--- config.mk ---
export PLATFORM = ihp-sg13g2
export DESIGN_NAME = calendar
export DESIGN_NICKNAME = d
export VERILOG_FILES = /design/src/rtl/calendar.sv
export SDC_FILE = /design/constraint.sdc
export NUM_CORES = 1
export LEC_CHECK = 0
export CORE_ASPECT_RATIO = 1.75
export CORE_MARGIN = 22
export CORE_UTILIZATION = 34
export DETAILED_ROUTE_END_ITERATION = 7
export DONT_BUFFER_PORTS = 1
export HOLD_SLACK_MARGIN = 0.05
export SLEW_MARGIN = 5
export SYNTH_ARGS = -nofsm -noshare
export SYNTH_HDL_FRONTEND = slang
export SYNTH_SLANG_ARGS = --single-unit
--- constraint.sdc ---
create_clock -name clk_1hz -period 3.9 [get_ports clk_1hz]
set_input_delay 0.78 -clock clk_1hz [delete_from_list [all_inputs] [get_ports clk_1hz]]
set_output_delay 0.78 -clock clk_1hz [all_outputs]
set_load 0.01 [all_outputs]
--- src/rtl/calendar.sv ---
// calendar: day/month/year keeper advanced on the midnight hour rollover,
// with date load, pause and per-field manual adjust, plus BCD digit outputs.
module calendar #(
   parameter int unsigned RESET_DAY   = 31,
   parameter int unsigned RESET_MONTH = 12,
   parameter int unsigned RESET_YEAR  = 24
) (
   input  logic        clk_1hz,
   input  logic        date_reset,
   input  logic [4:0]  hour_in,
   input  logic        date_pause,
   input  logic        date_set,
   input  logic [15:0] date_in,
   input  logic        day_inc,
   input  logic        day_dec,
   input  logic        month_inc,
   input  logic        month_dec,
   input  logic        year_inc,
   input  logic        year_dec,
   output logic [4:0]  day_out,
   output logic [3:0]  month_out,
   output logic [6:0]  year_out,
   output logic [3:0]  day_1s,
   output logic [3:0]  day_10s,
   output logic [3:0]  mon_1s,
   output logic [3:0]  mon_10s,
   output logic [3:0]  yr_1s,
   output logic [3:0]  yr_10s,
   output logic        new_day
);

   logic [4:0] prev_hour;
   logic       rollover;

   logic [3:0] set_month;
   logic [6:0] set_year;
   logic [4:0] set_len;
   logic [4:0] set_day;

   logic [4:0] adv_day;
   logic [3:0] adv_month;
   logic [6:0] adv_year;
   logic [4:0] cur_len;

   logic [6:0] man_year;
   logic [3:0] man_month;
   logic [4:0] man_len;
   logic [4:0] man_day;
   logic       my_btn;

   // Days in month m of year 2000+y; every multiple-of-4 year in range is leap.
   function automatic logic [4:0] month_len(input logic [3:0] m, input logic [6:0] y);
      logic [4:0] len;
      case (m)
         4'd4, 4'd6, 4'd9, 4'd11: len = 5'd30;
         4'd2:                    len = (y[1:0] == 2'd0) ? 5'd29 : 5'd28;
         default:                 len = 5'd31;
      endcase
      return len;
   endfunction

   assign rollover = (prev_hour == 5'd23) && (hour_in == 5'd0);
   assign cur_len  = month_len(month_out, year_out);

   // Clamp a loaded date into a valid calendar date.
   always_comb begin
      set_month = date_in[8:5];
      if (set_month == 4'd0 || set_month > 4'd12) set_month = 4'd1;
      set_year = date_in[15:9];
      if (set_year > 7'd99) set_year = 7'd99;
      set_len = month_len(set_month, set_year);
      set_day = date_in[4:0];
      if (set_day == 5'd0)          set_day = 5'd1;
      else if (set_day > set_len)   set_day = set_len;
   end

   // Automatic advance by one day with month and year carry.
   always_comb begin
      adv_day   = day_out + 5'd1;
      adv_month = month_out;
      adv_year  = year_out;
      if (day_out >= cur_len) begin
         adv_day = 5'd1;
         if (month_out >= 4'd12) begin
            adv_month = 4'd1;
            adv_year  = (year_out >= 7'd99) ? 7'd0 : year_out + 7'd1;
         end else begin
            adv_month = month_out + 4'd1;
         end
      end
   end

   // Manual adjust: year, then month, then day clamped or wrapped in-month.
   always_comb begin
      man_year = year_out;
      if (year_inc && !year_dec)      man_year = (year_out >= 7'd99) ? 7'd0 : year_out + 7'd1;
      else if (year_dec && !year_inc) man_year = (year_out == 7'd0) ? 7'd99 : year_out - 7'd1;

      man_month = month_out;
      if (month_inc && !month_dec)      man_month = (month_out >= 4'd12) ? 4'd1 : month_out + 4'd1;
      else if (month_dec && !month_inc) man_month = (month_out <= 4'd1) ? 4'd12 : month_out - 4'd1;

      man_len = month_len(man_month, man_year);
      my_btn  = year_inc || year_dec || month_inc || month_dec;

      man_day = day_out;
      if (my_btn) begin
         if (day_out > man_len) man_day = man_len;
      end else if (day_inc && !day_dec) begin
         man_day = (day_out >= man_len) ? 5'd1 : day_out + 5'd1;
      end else if (day_dec && !day_inc) begin
         man_day = (day_out <= 5'd1) ? man_len : day_out - 5'd1;
      end
   end

   // Date registers: reset > set > (pause ? manual : rollover).
   always_ff @(posedge clk_1hz) begin
      if (date_reset) begin
         day_out   <= 5'(RESET_DAY);
         month_out <= 4'(RESET_MONTH);
         year_out  <= 7'(RESET_YEAR);
         new_day   <= 1'b0;
         prev_hour <= '0;
      end else begin
         prev_hour <= hour_in;
         new_day   <= 1'b0;
         if (date_set) begin
            day_out   <= set_day;
            month_out <= set_month;
            year_out  <= set_year;
         end else if (date_pause) begin
            day_out   <= man_day;
            month_out <= man_month;
            year_out  <= man_year;
         end else if (rollover) begin
            day_out   <= adv_day;
            month_out <= adv_month;
            year_out  <= adv_year;
            new_day   <= 1'b1;
         end
      end
   end

   assign day_10s = 4'(day_out / 5'd10);
   assign day_1s  = 4'(day_out % 5'd10);
   assign mon_10s = 4'(month_out / 4'd10);
   assign mon_1s  = 4'(month_out % 4'd10);
   assign yr_10s  = 4'(year_out / 7'd10);
   assign yr_1s   = 4'(year_out % 7'd10);

endmodule
==> run summary, run 1 <==
The post-detailed-route via-to-cell ratio came out at 7.36. Combinational logic is responsible for 37.3% of the overall power. The cell area after synthesis is 5970 um^2. The combined global-route utilization of all metal layers is 6.92%. In this run the worst path has a maximum fanout of 8. The number of well taps came out at 0.

The min-delay analysis places its worst path in the category flip-flop to flip-flop. The final worst-path cycle share is 55.4%. The total overflow reported by the global router is 0. The core region is 17400 um^2. Summed over all nets, the half-perimeter wirelength after detailed placement is 13600 um.

The root buffer cell chosen for the clock tree is sg13g2_buf_8. The ratio of total power to cell area is 134 nW/um^2. The global-route wire length before repair is 24800 um. The via count is 3965. The number of buffers added to fix hold violations after cts is 0. The die is 144 um wide. TritonCTS built the clock tree. Before CTS, the worst setup slack after placement is 1.70 ns. The average size of a mapped cell is 11.3 um^2. Counting every sink on the clock net gives 22. The fraction of Metal2 tracks used by global routing came out at 20.5%. STA puts the critical path data required time at 3.12 ns. Clock latency on the worst-skew pair, taken at its later pin, is 0.14 ns. Of the synthesized area, sequential elements account for 18.1%.

The worst-case IR drop observed on VDD is 556 uV. The cell internal power dissipation came out at 528 uW. The net total in the final layout came out at 570. At the pin with the least slew margin, the transition time is 0.343 ns. Leaving out fill and tap cells, the most frequent cells in the layout are 58 x sg13g2_o21ai_1, 56 x sg13g2_nor2_1, 37 x sg13g2_buf_1, 35 x sg13g2_nand2_1, 31 x sg13g2_a21oi_1. The number of port buffers came out at 0. The setup fix buffers added after clock tree synthesis came out at 0. The reported leakage power came out at 718 nW. The number of hold violations in the final report came out at 0. STA classifies the critical path startpoint as a flip-flop. The net switching component of the power came out at 276 uW.

The minimum clock period came out at 2.16 ns. The number of antenna diodes came out at 0. Setup repair after global routing left no endpoint under its margin. Summing all placed instances gives a cell area of 5860 um^2.

The DRC violation count after routing came out at 0. The post-route clock skew is 0.00370 ns. The routability-driven placement congestion ratio came out at 0.545. STA classifies the critical path endpoint as an output pin.

The number of antenna violations at the first check in global routing came out at 0. The fraction of final layout cells sized beyond drive strength 1 came out at 3.15%. The worst-case headroom to the max-slew limit came out at 86.3%.

The cell depth of the worst flop-to-flop path is 8. The count of synthesis-stage warnings from yosys came out at 1. For this run, global-route usage on Metal3 was measured as 8.28%. The cell count after synthesis came out at 529. Global routing used 0.664% of the available Metal4 tracks.

The H-tree generated during clock tree synthesis spans 2 levels. Leaving out fill and tap cells, the most frequent cell in the layout is sg13g2_o21ai_1. The total wire length after detailed routing came out at 16200 um.

After layout, the worst setup slack is 1.74 ns. The layer with the highest usage is Metal2. The top cell type by area accounts for 18.1% of the synthesized area. After detailed routing, the average wire length per cell comes to 30.0 um. In this run the vertical extent of the chip is 219 um. STA puts the critical path data arrival time at 1.38 ns. The count of antenna-violating nets left after detailed routing is 0. In the synthesized netlist the dominant register cell turns out to be sg13g2_dfrbpq_1. The flow ran to the end, and the final reports show no timing, DRC or antenna violations. The biggest area contributor in the post-synthesis netlist is sg13g2_dfrbpq_1. Entering global routing, the biggest net connects 36 pins.

Net switching is 34.3% of the power. The via count of the first global-routing pass came out at 3476. The number of gates resized after CTS was 0.

The clock network fraction of design power is 19.9%. The first detailed-routing pass ran for 5 iterations. The post-CTS clock slew at the launch and capture registers of the worst setup and hold paths came out at 0.03 ns. The sequential share of power came out at 42.7%.

Derived from the worst setup path, the maximum achievable clock frequency is 463 MHz. The initial standard-cell utilization of the core came out at 34.4%. The clock passes through at most 2 buffers.

The number of stages on the worst hold path is 2. The starting DRC count in detailed routing came out at 375. The worst setup path is of the flip-flop to output pin kind. 72 I/O pins were placed. The count of pins over their slew limit came to 0.

The finished cells cover 5990 um^2. The floorplan row count is 46. The signed area change from the synthesized netlist to the final layout came out at 0.335%.

The flop and latch count out of synthesis came out at 22. The total CTS buffers came out at 5. By area the synthesized netlist is led by sg13g2_dfrbpq_1 18%, sg13g2_o21ai_1 8.8%, sg13g2_nor2_1 6.8%. The number of library cell types mapped by synthesis came out at 41. The number of max-fanout violations in the final report came out at 0. The count of maximum capacitance violations is 0.

The setup TNS is 0 ns. The total of endpoints with negative setup slack in the final report came out at 0. The area enclosed by the die boundary came out at 31600 um^2.
==> critical path, cell delays in order, from the launching register on <==
cell             delay, ns
sg13g2_dfrbpq_1       0.30
sg13g2_inv_1          0.08
sg13g2_nor2_1         0.28
sg13g2_nand2b_1       0.11
sg13g2_a22oi_1        0.10
sg13g2_o21ai_1        0.07
sg13g2_or2_1          0.16
sg13g2_xor2_1         0.14
==> metrics by stage <==
stage	utilization, %	hold slack (ns)	total power, mW	std cells
floorplan	-	0.330	0.590	554
global placement	33.7	0.303	0.638	532
detailed placement	33.7	0.326	0.644	532
CTS	34.5	0.335	0.806	539
global route	34.5	0.354	0.851	539
finish	34.5	0.335	0.805	539
==> per-layer routing <==
layer | wire length (um) | vias up | part of all wire (%)
Metal5 | 0 | - | 0
Metal4 | 1790 | 0 | 11
Metal3 | 5840 | 265 | 36
Metal2 | 8560 | 1824 | 53
Metal1 | - | 1876 | -
==> worst paths after layout <==
| path | startpoint | endpoint | slack [ns] |
|---|---|---|---|
| max | year_out[4]$_SDFFE_PP1P_ | yr_1s[1] | 1.74 |
| min | day_out[4]$_SDFFE_PP1P_ | day_out[4]$_SDFFE_PP1P_ | 0.33 |
| max reg2reg | year_out[1]$_SDFFE_PP0P_ | day_out[4]$_SDFFE_PP1P_ | 1.99 |
| min reg2reg | day_out[4]$_SDFFE_PP1P_ | day_out[4]$_SDFFE_PP1P_ | 0.33 |
==> sequential cells by signal (all words and copies together) (netlist names) <==
name / cells
year_out: 7
day_out: 5
prev_hour: 5
month_out: 4
new_day: 1
==> power by group through the flow <==
| stage | clock, mW | combinational, mW | sequential, mW |
|---|---|---|---|
| after CTS | 0.163 | 0.297 | 0.345 |
| after detailed placement | 0 | 0.296 | 0.348 |
| after global placement | 0 | 0.291 | 0.347 |
| after floorplan | 0 | 0.254 | 0.336 |
| after global routing | 0.172 | 0.331 | 0.348 |
| final | 0.161 | 0.300 | 0.344 |
==> cell families (layout without fill, tap and decap cells) <==
kind of cell / count (synthesis) / in the layout / synth area share [%]
other: 2 / 27 / 0.243
flip-flops: 22 / 22 / 18.1
buffers and inverters: 84 / 69 / 11.7
AO/OA/AOI/OAI: 135 / 135 / 23.4
AND/OR/NAND/NOR: 268 / 268 / 41.3
XOR/XNOR: 9 / 9 / 2.19
multiplexers: 9 / 9 / 3.07
==> cell type report <==
cell class                      count  area (um^2)
Multi-Input combinational cell    421         4180
Clock inverter                      2         10.9
Tie cell                           27          196
Timing Repair Buffer               37          269
Fill cell                        1208        11400
Sequential cell                    22         1080
Inverter                           25          138
Clock buffer                        5          118
==> cell usage after synthesis, types with 2 or more instances <==
master           number
sg13g2_a22oi_1       18
sg13g2_a21oi_1       31
sg13g2_buf_8          5
sg13g2_o21ai_1       58
sg13g2_or4_1          4
sg13g2_nand3_1       23
sg13g2_mux2_1         8
sg13g2_or2_1         15
sg13g2_xor2_1         4
sg13g2_buf_4          5
sg13g2_nor2b_1       16
sg13g2_a21o_1         7
sg13g2_buf_1         42
sg13g2_and3_1         6
sg13g2_dfrbpq_1      22
sg13g2_nand2b_1      20
sg13g2_and2_1        16
sg13g2_a21oi_2        2
sg13g2_buf_2          7
sg13g2_nand2_1       35
sg13g2_a221oi_1      19
sg13g2_or3_1          4
sg13g2_nand4_1       12
sg13g2_nor4_1        14
sg13g2_nor2_1        56
sg13g2_and4_1         2
sg13g2_nand3b_1      10
sg13g2_inv_1         24
sg13g2_xnor2_1        5
sg13g2_nor3_1        26
sg13g2_nor2b_2        3
(Power assumes the default switching activity.)
==> run 2, diff against run 1 <==
--- a/config.mk
+++ b/config.mk
@@ -5,6 +5,7 @@
 export SDC_FILE = /design/constraint.sdc
 export NUM_CORES = 1
 export LEC_CHECK = 0
+export ABC_AREA = 1
 export CORE_ASPECT_RATIO = 1.75
 export CORE_MARGIN = 22
 export CORE_UTILIZATION = 34
==> constraint.sdc (replaced) <==
create_clock -name clk_1hz -period 1.95 [get_ports clk_1hz]
set_input_delay 0.39 -clock clk_1hz [delete_from_list [all_inputs] [get_ports clk_1hz]]
set_output_delay 0.39 -clock clk_1hz [all_outputs]
set_load 0.01 [all_outputs]
==> run 2 against run 1 <==
Effect of this change:
- clock power increased by 99%
- global-route usage shrank 0.53 points
- the flow now finishes with violations (negative setup slack)
- sequential share of layout area rose by 2.4 points
- non-clock buffer count up 11
- synthesized cell count is 12% lower
- register-to-register slack got worse by 1.8 ns
- total power up 110%
- largest cell class unchanged
- first-iteration DRC count is 53% lower
- utilization increased by 2.4 points
- cell count is 3.5% lower
- design area down 11%
==> run summary, run 2 <==
The flow ran to the end, but the final reports show violations. The final reports fail on negative setup slack. The layout filler cell count came out at 1038. The number of detailed-routing iterations run before antenna repair came out at 4.

The fraction of final layout cells sized beyond drive strength 1 came out at 14.2%. The post-route total power is 1.70 mW. The combined global-route utilization of all metal layers came out at 6.38%. The average size of a mapped cell came out at 10.6 um^2. The flop and latch count out of synthesis is 22. The wire-length estimate of the detail-placed layout is 10700 um. The largest buffer count on any clock path is 2.

The die outline height came out at 204 um. Among all stages on the critical path, the largest delay is contributed by sg13g2_dfrbpq_2. The floorplan step defined a die boundary enclosing 27600 um^2. Per report_power, the clock group accounts for 18.9% of the total. The final cell count without fillers is 520. For this run, the leading register cell type out of synthesis is sg13g2_dfrbpq_1. The number of antenna violations at the first check in global routing came out at 0.

The I/O pin total came out at 72. In this run switching power makes up 36.0% of total power. The horizontal die dimension is 135 um. The highest fanout seen on the critical path is 5. Setup repair after global routing could not meet its margin everywhere. At the end of routability-driven placement, the weighted congestion stood at 0.528.

The minimum clock period is 1.96 ns. Once the floorplan was initialized, standard cells occupied 34.3% of the core. Clock tree synthesis selected as its root buffer the cell sg13g2_buf_8. The total of endpoints with negative setup slack in the final report is 1. The count of synthesis-stage warnings from yosys is 1. The clock latency at the later pin of the worst-skew pair is 0.15 ns.

The number of hold violations in the final report came out at 0. Ranked by flip-flop count, first place goes to year_out. Synthesis instantiated 35 different standard cells from the library. The setup TNS came out at -0.00877 ns. The net switching component of the power is 611 uW. The number of sinks on the clock net came out at 22.

The signed area change from the synthesized netlist to the final layout came out at 7.57%. Row generation in the floorplan step produced 42 rows. The worst setup path is launched from a flip-flop. For this run, the slowest stage of the critical path takes 0.21 ns. The count of pins over their slew limit is 0. The register with the most flip-flops in the layout has 7 of them. After synthesis, the cell types taking the most area are sg13g2_dfrbpq_1 22%, sg13g2_nand2_1 14%, sg13g2_o21ai_1 7.3%.

Before CTS, the worst setup slack after placement is -0.00561 ns. The standard cell core area came out at 14500 um^2. Sequential cells account for 41.3% of the total power.

Leaving out fill and tap cells, the most frequent cell in the layout is sg13g2_nand2_1. TritonCTS built the clock tree. The post-CTS clock slew at the launch and capture registers of the worst setup and hold paths is 0.03 ns.

The DRC violation count after routing is 0. The starting DRC count in detailed routing is 175. The ratio of total power to cell area is 318 nW/um^2.

After layout, the worst setup slack is -0.00877 ns. The cell area after synthesis came out at 4960 um^2. The worst min-delay path class is input pin to flip-flop. Leaving out fill and tap cells, the most frequent cells in the layout are 85 x sg13g2_nand2_1, 57 x sg13g2_inv_1, 48 x sg13g2_nor2_1, 46 x sg13g2_buf_1, 40 x sg13g2_o21ai_1. The number of antenna diodes is 0.

The sort of element at the end of the critical path is an output pin. The total overflow reported by the global router came out at 0. Across the run, the number of max-cap violations was 0. Headroom to the max-slew limit came out at 87.4%. The required time at the endpoint of the critical path came out at 1.56 ns. The largest registers in the layout are year_out (7), day_out (5), prev_hour (5). Counting the buffers created by CTS gives 5. The number of standard cells after synthesis came out at 466. Port buffering added 0 buffers.

The global-route wire length before repair came out at 19100 um. The post-route clock skew came out at 0.00399 ns. The reported leakage power is 574 nW.

For the pin with the worst max-slew slack, the measured transition is 0.317 ns. sg13g2_nand2_1 is the most common cell in the netlist. Cells fill 36.9% of the core in the end.

VDD sags by at most 1440 uV. The final worst-path cycle share came out at 100%. Summed over all instances, the cell type with the most area after synthesis is sg13g2_dfrbpq_1. The number of buffers added to fix hold violations after cts is 0. Hold timing on the final database bottoms out at a slack of 0.296 ns. After synthesis, the most frequently instantiated cells are 93 x sg13g2_nand2_1, 55 x sg13g2_inv_1, 49 x sg13g2_nor2_1.

In this design, the critical path's most frequently occurring cell is sg13g2_nand2_2. The net total in the final layout is 551. The total wire length after detailed routing is 12900 um. The data arrival time at the worst-slack endpoint is 1.57 ns. The share of the synthesized area in the top cell type came out at 21.7%.

The H-tree generated during clock tree synthesis spans 2 levels. The part of the total power dissipated in combinational logic came out at 39.8%. The cell internal power dissipation came out at 1.08 mW.

The sequential area share after synthesis came out at 21.7%. The maximum number of pins on one net before global-route repair came out at 17. The detailed-route wire length per cell is 24.8 um. The upper clock frequency limit is 511 MHz. The critical path goes through nand2_2 > inv_2 > o21ai_1 > nand2_2 > nand2_2 > nand2_2 > xnor2_1 > nand2_2 > nand2_2 > nand2_2 > nand2_2 > nand3_1 > nand2_2 > nand2_2 > nand2_2 > xnor2_1. The number of max-fanout violations in the final report came to 0.

The post-route cell area is 5340 um^2. The post-placement cell area is 5010 um^2. The number of well taps is 0.

The total instance count after detailed placement is 494. The class of the most critical setup path is flip-flop to output pin. The via count came out at 3095. The count of antenna-violating nets left after detailed routing is 0. The post-detailed-route via-to-cell ratio is 5.95. The via count of the first global-routing pass is 2776.
==> run 2: changes by cell type after synthesis, moves of 12 or more <==
cell	change
sg13g2_a221oi_1	-18
sg13g2_and2_1	-13
sg13g2_buf_1	-30
sg13g2_inv_1	+31
sg13g2_nand2_1	+58
sg13g2_nand2_2	+22
sg13g2_nand2b_1	-15
sg13g2_nand3_1	+12
sg13g2_nor3_1	-19
sg13g2_o21ai_1	-18
sg13g2_or2_1	-14
==> run 2: worst paths after layout <==
path,start,endpoint,slack [ns],depth (start not counted)
worst max register to register,month_out[2]$_SDFFE_PP1P_,year_out[6]$_SDFFE_PP0P_,0.18,14
worst max-delay path,year_out[5]$_SDFFE_PP0P_,yr_1s[2],-0.009,16
worst min register to register,year_out[4]$_SDFFE_PP1P_,year_out[4]$_SDFFE_PP1P_,0.38,2
worst min-delay path,date_reset,prev_hour[4]$_SDFF_PP0_,0.30,1
==> run 2: logic make-up (layout without fill, tap and decap cells) <==
logic type / Yosys count / after routing / synth area share, %
xor+xnor: 11 / 11 / 3.22
flops: 22 / 22 / 21.7
other cells: 2 / 27 / 0.293
buf+inv: 89 / 118 / 14.4
compound gates: 91 / 91 / 17.5
simple gates: 251 / 251 / 42.9
==> run 2: final cells by class <==
class	instances	area, um^2	area share [%]
Multi-Input combinational cell	353	3210	60.1
Inverter	63	365	6.83
Timing Repair Buffer	48	352	6.59
Sequential cell	22	1090	20.4
Tie cell	27	196	3.67
Clock buffer	5	118	2.21
Clock inverter	2	10.9	0.204
==> run 2: critical path: cells and delay by family (launching register included) <==
family                    cells  cell delay [ns]
AOI/OAI and AO/OA             1             0.13
and+or+nand+nor              12             0.77
xor gates and xnor gates      2             0.26
DFF                           1             0.21
buffers and inverters         1             0.03
==> run 2: power groups by stage <==
stage               Sequential [mW]  Clock, mW  Combinational, mW
detailed placement            0.700          0              0.605
finish                        0.700      0.321              0.675
global placement              0.700          0              0.592
CTS                           0.698      0.331              0.622
global route                  0.706      0.348              0.751
floorplan                     0.689          0              0.512
==> run 2: repair_timing <==
| item | CTS | global route |
|---|---|---|
| endpoints found under the setup margin | 3 | 13 |
| pin swaps | 2 | 11 |
| setup buffers | 5 | 15 |
| gates resized for setup | 6 | 14 |
==> run 2: metal layers <==
metal	part of all wire [%]	GRT usage, %	routed length, um
Metal5	0	0	0
Metal4	6.5	0.798	832
Metal3	36	7.82	4600
Metal2	58	18.2	7440
==> run 3, diff against run 2 <==
--- a/config.mk
+++ b/config.mk
@@ -5,7 +5,6 @@
 export SDC_FILE = /design/constraint.sdc
 export NUM_CORES = 1
 export LEC_CHECK = 0
-export ABC_AREA = 1
 export CORE_ASPECT_RATIO = 1.75
 export CORE_MARGIN = 22
 export CORE_UTILIZATION = 34
==> run 3 against run 2 <==
Effect of this change:
- the run now ends clean
- clock skew grew 0.0013 ns
- maximum frequency increased by 11%
- wire length increased by 25%
- total power fell by 5.1%
- sequential share of layout area decreased by 2.5 points
- sequential power down 0.7%
- count of clock-buffer cells in the layout stayed put
- utilization fell by 2.2 points
- non-clock buffer count is 8 lower
- clock power barely moved
- cell count up 4.2%
- global-route usage up 0.54 points
==> run summary, run 3 (synthesis gave the netlist of run 1 again) <==
The tree is rooted in a sg13g2_buf_8. The number of sinks on the clock net is 22. The number of buffers added to fix hold violations after cts is 0. The level count of the clock H-tree is 2. The critical path's largest stage delay is 0.28 ns. The number of max-fanout violations in the final report is 0. STA puts the critical path data arrival time at 1.76 ns. In this run the tightest slew margin relative to its limit is 84.0%.

The total instance count after detailed placement is 535. The largest buffer count on any clock path came out at 2. The post-detailed-route via-to-cell ratio is 7.29. The worst setup path is of the flip-flop to flip-flop kind. The fraction of final layout cells sized beyond drive strength 1 is 3.51%. Once layout is done, the placed cells without fillers occupy 6010 um^2. The number of port buffers is 0.

The type of origin of the critical path is a flip-flop. The highest fanout seen on the critical path came out at 8. The starting DRC count in detailed routing came out at 321. The total CTS buffers came out at 5. The maximum number of pins on one net before global-route repair came out at 36. In this run the cell area measured after placement is 5880 um^2.

The required time at the endpoint of the critical path is 1.95 ns. The area occupied by multi-input gates came out at 4180 um^2. Once detailed placement completed, the half-perimeter wirelength came to 13200 um.

The via count of the first global-routing pass came out at 3465. The total overflow reported by the global router is 0. Walking the worst path, the cells encountered are buf_1 > mux2_1 > a221oi_1 > nor3_2 > a21oi_2 > a21o_1 > buf_1 > nor2_1 > a221oi_1.

Leaving out fill and tap cells, the most frequent cell in the layout is sg13g2_o21ai_1. The number of resized instances in the post-cts repair step is 0. The repair_antennas step left the layout with diodes totalling 0. The first global-routing pass estimated 24800 um of wire. The net total in the final layout is 573. Leaving out fill and tap cells, the most frequent cells in the layout are 58 x sg13g2_o21ai_1, 56 x sg13g2_nor2_1, 38 x sg13g2_buf_1, 35 x sg13g2_nand2_1, 31 x sg13g2_a21oi_1. The minimum clock period came out at 1.76 ns.

The number of flip-flops under the largest register name is 7. The count of antenna-violating nets left after detailed routing is 0. The standard cell core area is 17400 um^2. The signed area change from the synthesized netlist to the final layout is 0.760%. The largest register by flop count is year_out. The clock latency at the later pin of the worst-skew pair is 0.15 ns. The reported leakage power is 716 nW. TritonCTS built the clock tree. The number of well taps came out at 0.

The count of maximum capacitance violations is 0. Routability-driven placement finished with a final weighted congestion of 0.551. The via count came out at 3949. The area enclosed by the die boundary came out at 31600 um^2.

The number of buffers and inverters on the critical path is 2. The first TritonRoute pass finished after 5 iterations. The number of antenna violations at the first check in global routing came out at 0. For this design, the slowest cell found on the critical path is sg13g2_a221oi_1. For the pin with the worst max-slew slack, the measured transition is 0.401 ns.

The I/O pin total came out at 72. The total of endpoints with negative setup slack in the final report is 0. The floorplan step set the die width to 144 um. The total wire length after detailed routing came out at 16100 um. Across the whole layout, storage elements account for 1080 um^2. The ratio of total power to cell area is 268 nW/um^2.

The floorplan row count came out at 46. Setup repair after global routing left no endpoint under its margin. The kind of cell with the highest combined delay along the critical path is compound AO/OA/AOI/OAI gates. The final cell count without fillers came out at 542. The layout filler cell count came out at 1216. Global routing consumed, over all layers together, 6.92% of the routing resources.

The die outline height came out at 219 um. The tightest min-delay check is of the input pin to flip-flop type. The DRC violation count after routing is 0. The setup TNS came out at 0 ns. Across the routed clock network, the largest skew measured is 0.00528 ns. The worst setup path is captured at a flip-flop. In the final layout, the registers with the most flip-flops are year_out (7), day_out (5), prev_hour (5). The initial standard-cell utilization of the core is 34.4%.

The number of hold violations in the final report came out at 0. The post-CTS clock slew at the launch and capture registers of the worst setup and hold paths is 0.03 ns. After detailed routing, the average wire length per cell comes to 29.7 um. The final worst-path cycle share came out at 90.2%.

The run finished with clean final reports. Derived from the worst setup path, the maximum achievable clock frequency is 569 MHz. Buffers added to address setup during post-CTS repair amount to 0. The count of pins over their slew limit came to 0. The maximum resistive drop on vdd came out at 4010 uV.
==> run 3: where the power goes <==
group	switching (mW)	internal [mW]	total, mW
clock network	0.130	0.192	0.323
registers	0.0512	0.644	0.695
logic	0.368	0.223	0.591
==> run 3: stage by stage <==
stage | total power [mW] | hold slack (ns) | utilization, % | worst slack, ns
after floorplan | 1.18 | 0.330 | - | 0.383
after global placement | 1.28 | 0.380 | 33.9 | 0.208
after detailed placement | 1.29 | 0.391 | 33.9 | 0.208
after CTS | 1.62 | 0.318 | 34.6 | 0.189
after global routing | 1.72 | 0.309 | 34.6 | 0.0658
final | 1.61 | 0.303 | 34.6 | 0.192
==> run 3: layer usage <==
| layer | routed length [um] | track usage (%) | part of all wire (%) | vias to the layer above |
|---|---|---|---|---|
| Metal1 | - | - | - | 1880 |
| Metal2 | 8470 | 20.7 | 53 | 1810 |
| Metal3 | 5860 | 8.28 | 36 | 253 |
| Metal4 | 1710 | 0.516 | 11 | 6 |
| Metal5 | 58 | 0 | 0.36 | - |
==> run 3: cell type report <==
type / instances / area share [%]
clock buffer: 5 / 1.96
clock inverter: 2 / 0.181
inverter: 25 / 2.29
multi-input combinational: 421 / 69.5
sequential: 22 / 17.9
tie: 27 / 3.26
timing repair buffer: 40 / 4.89
==> run 3: final timing paths <==
| path | to | startpoint | slack (ns) | depth (start not counted) |
|---|---|---|---|---|
| max | year_out[6]$_SDFFE_PP0P_ | month_out[1]$_SDFFE_PP0P_ | 0.19 | 9 |
| min | prev_hour[3]$_SDFF_PP0_ | date_reset | 0.30 | 1 |
| max reg2reg | year_out[6]$_SDFFE_PP0P_ | month_out[1]$_SDFFE_PP0P_ | 0.19 | 9 |
| min reg2reg | new_day$_SDFF_PP0_ | prev_hour[3]$_SDFF_PP0_ | 0.40 | 2 |
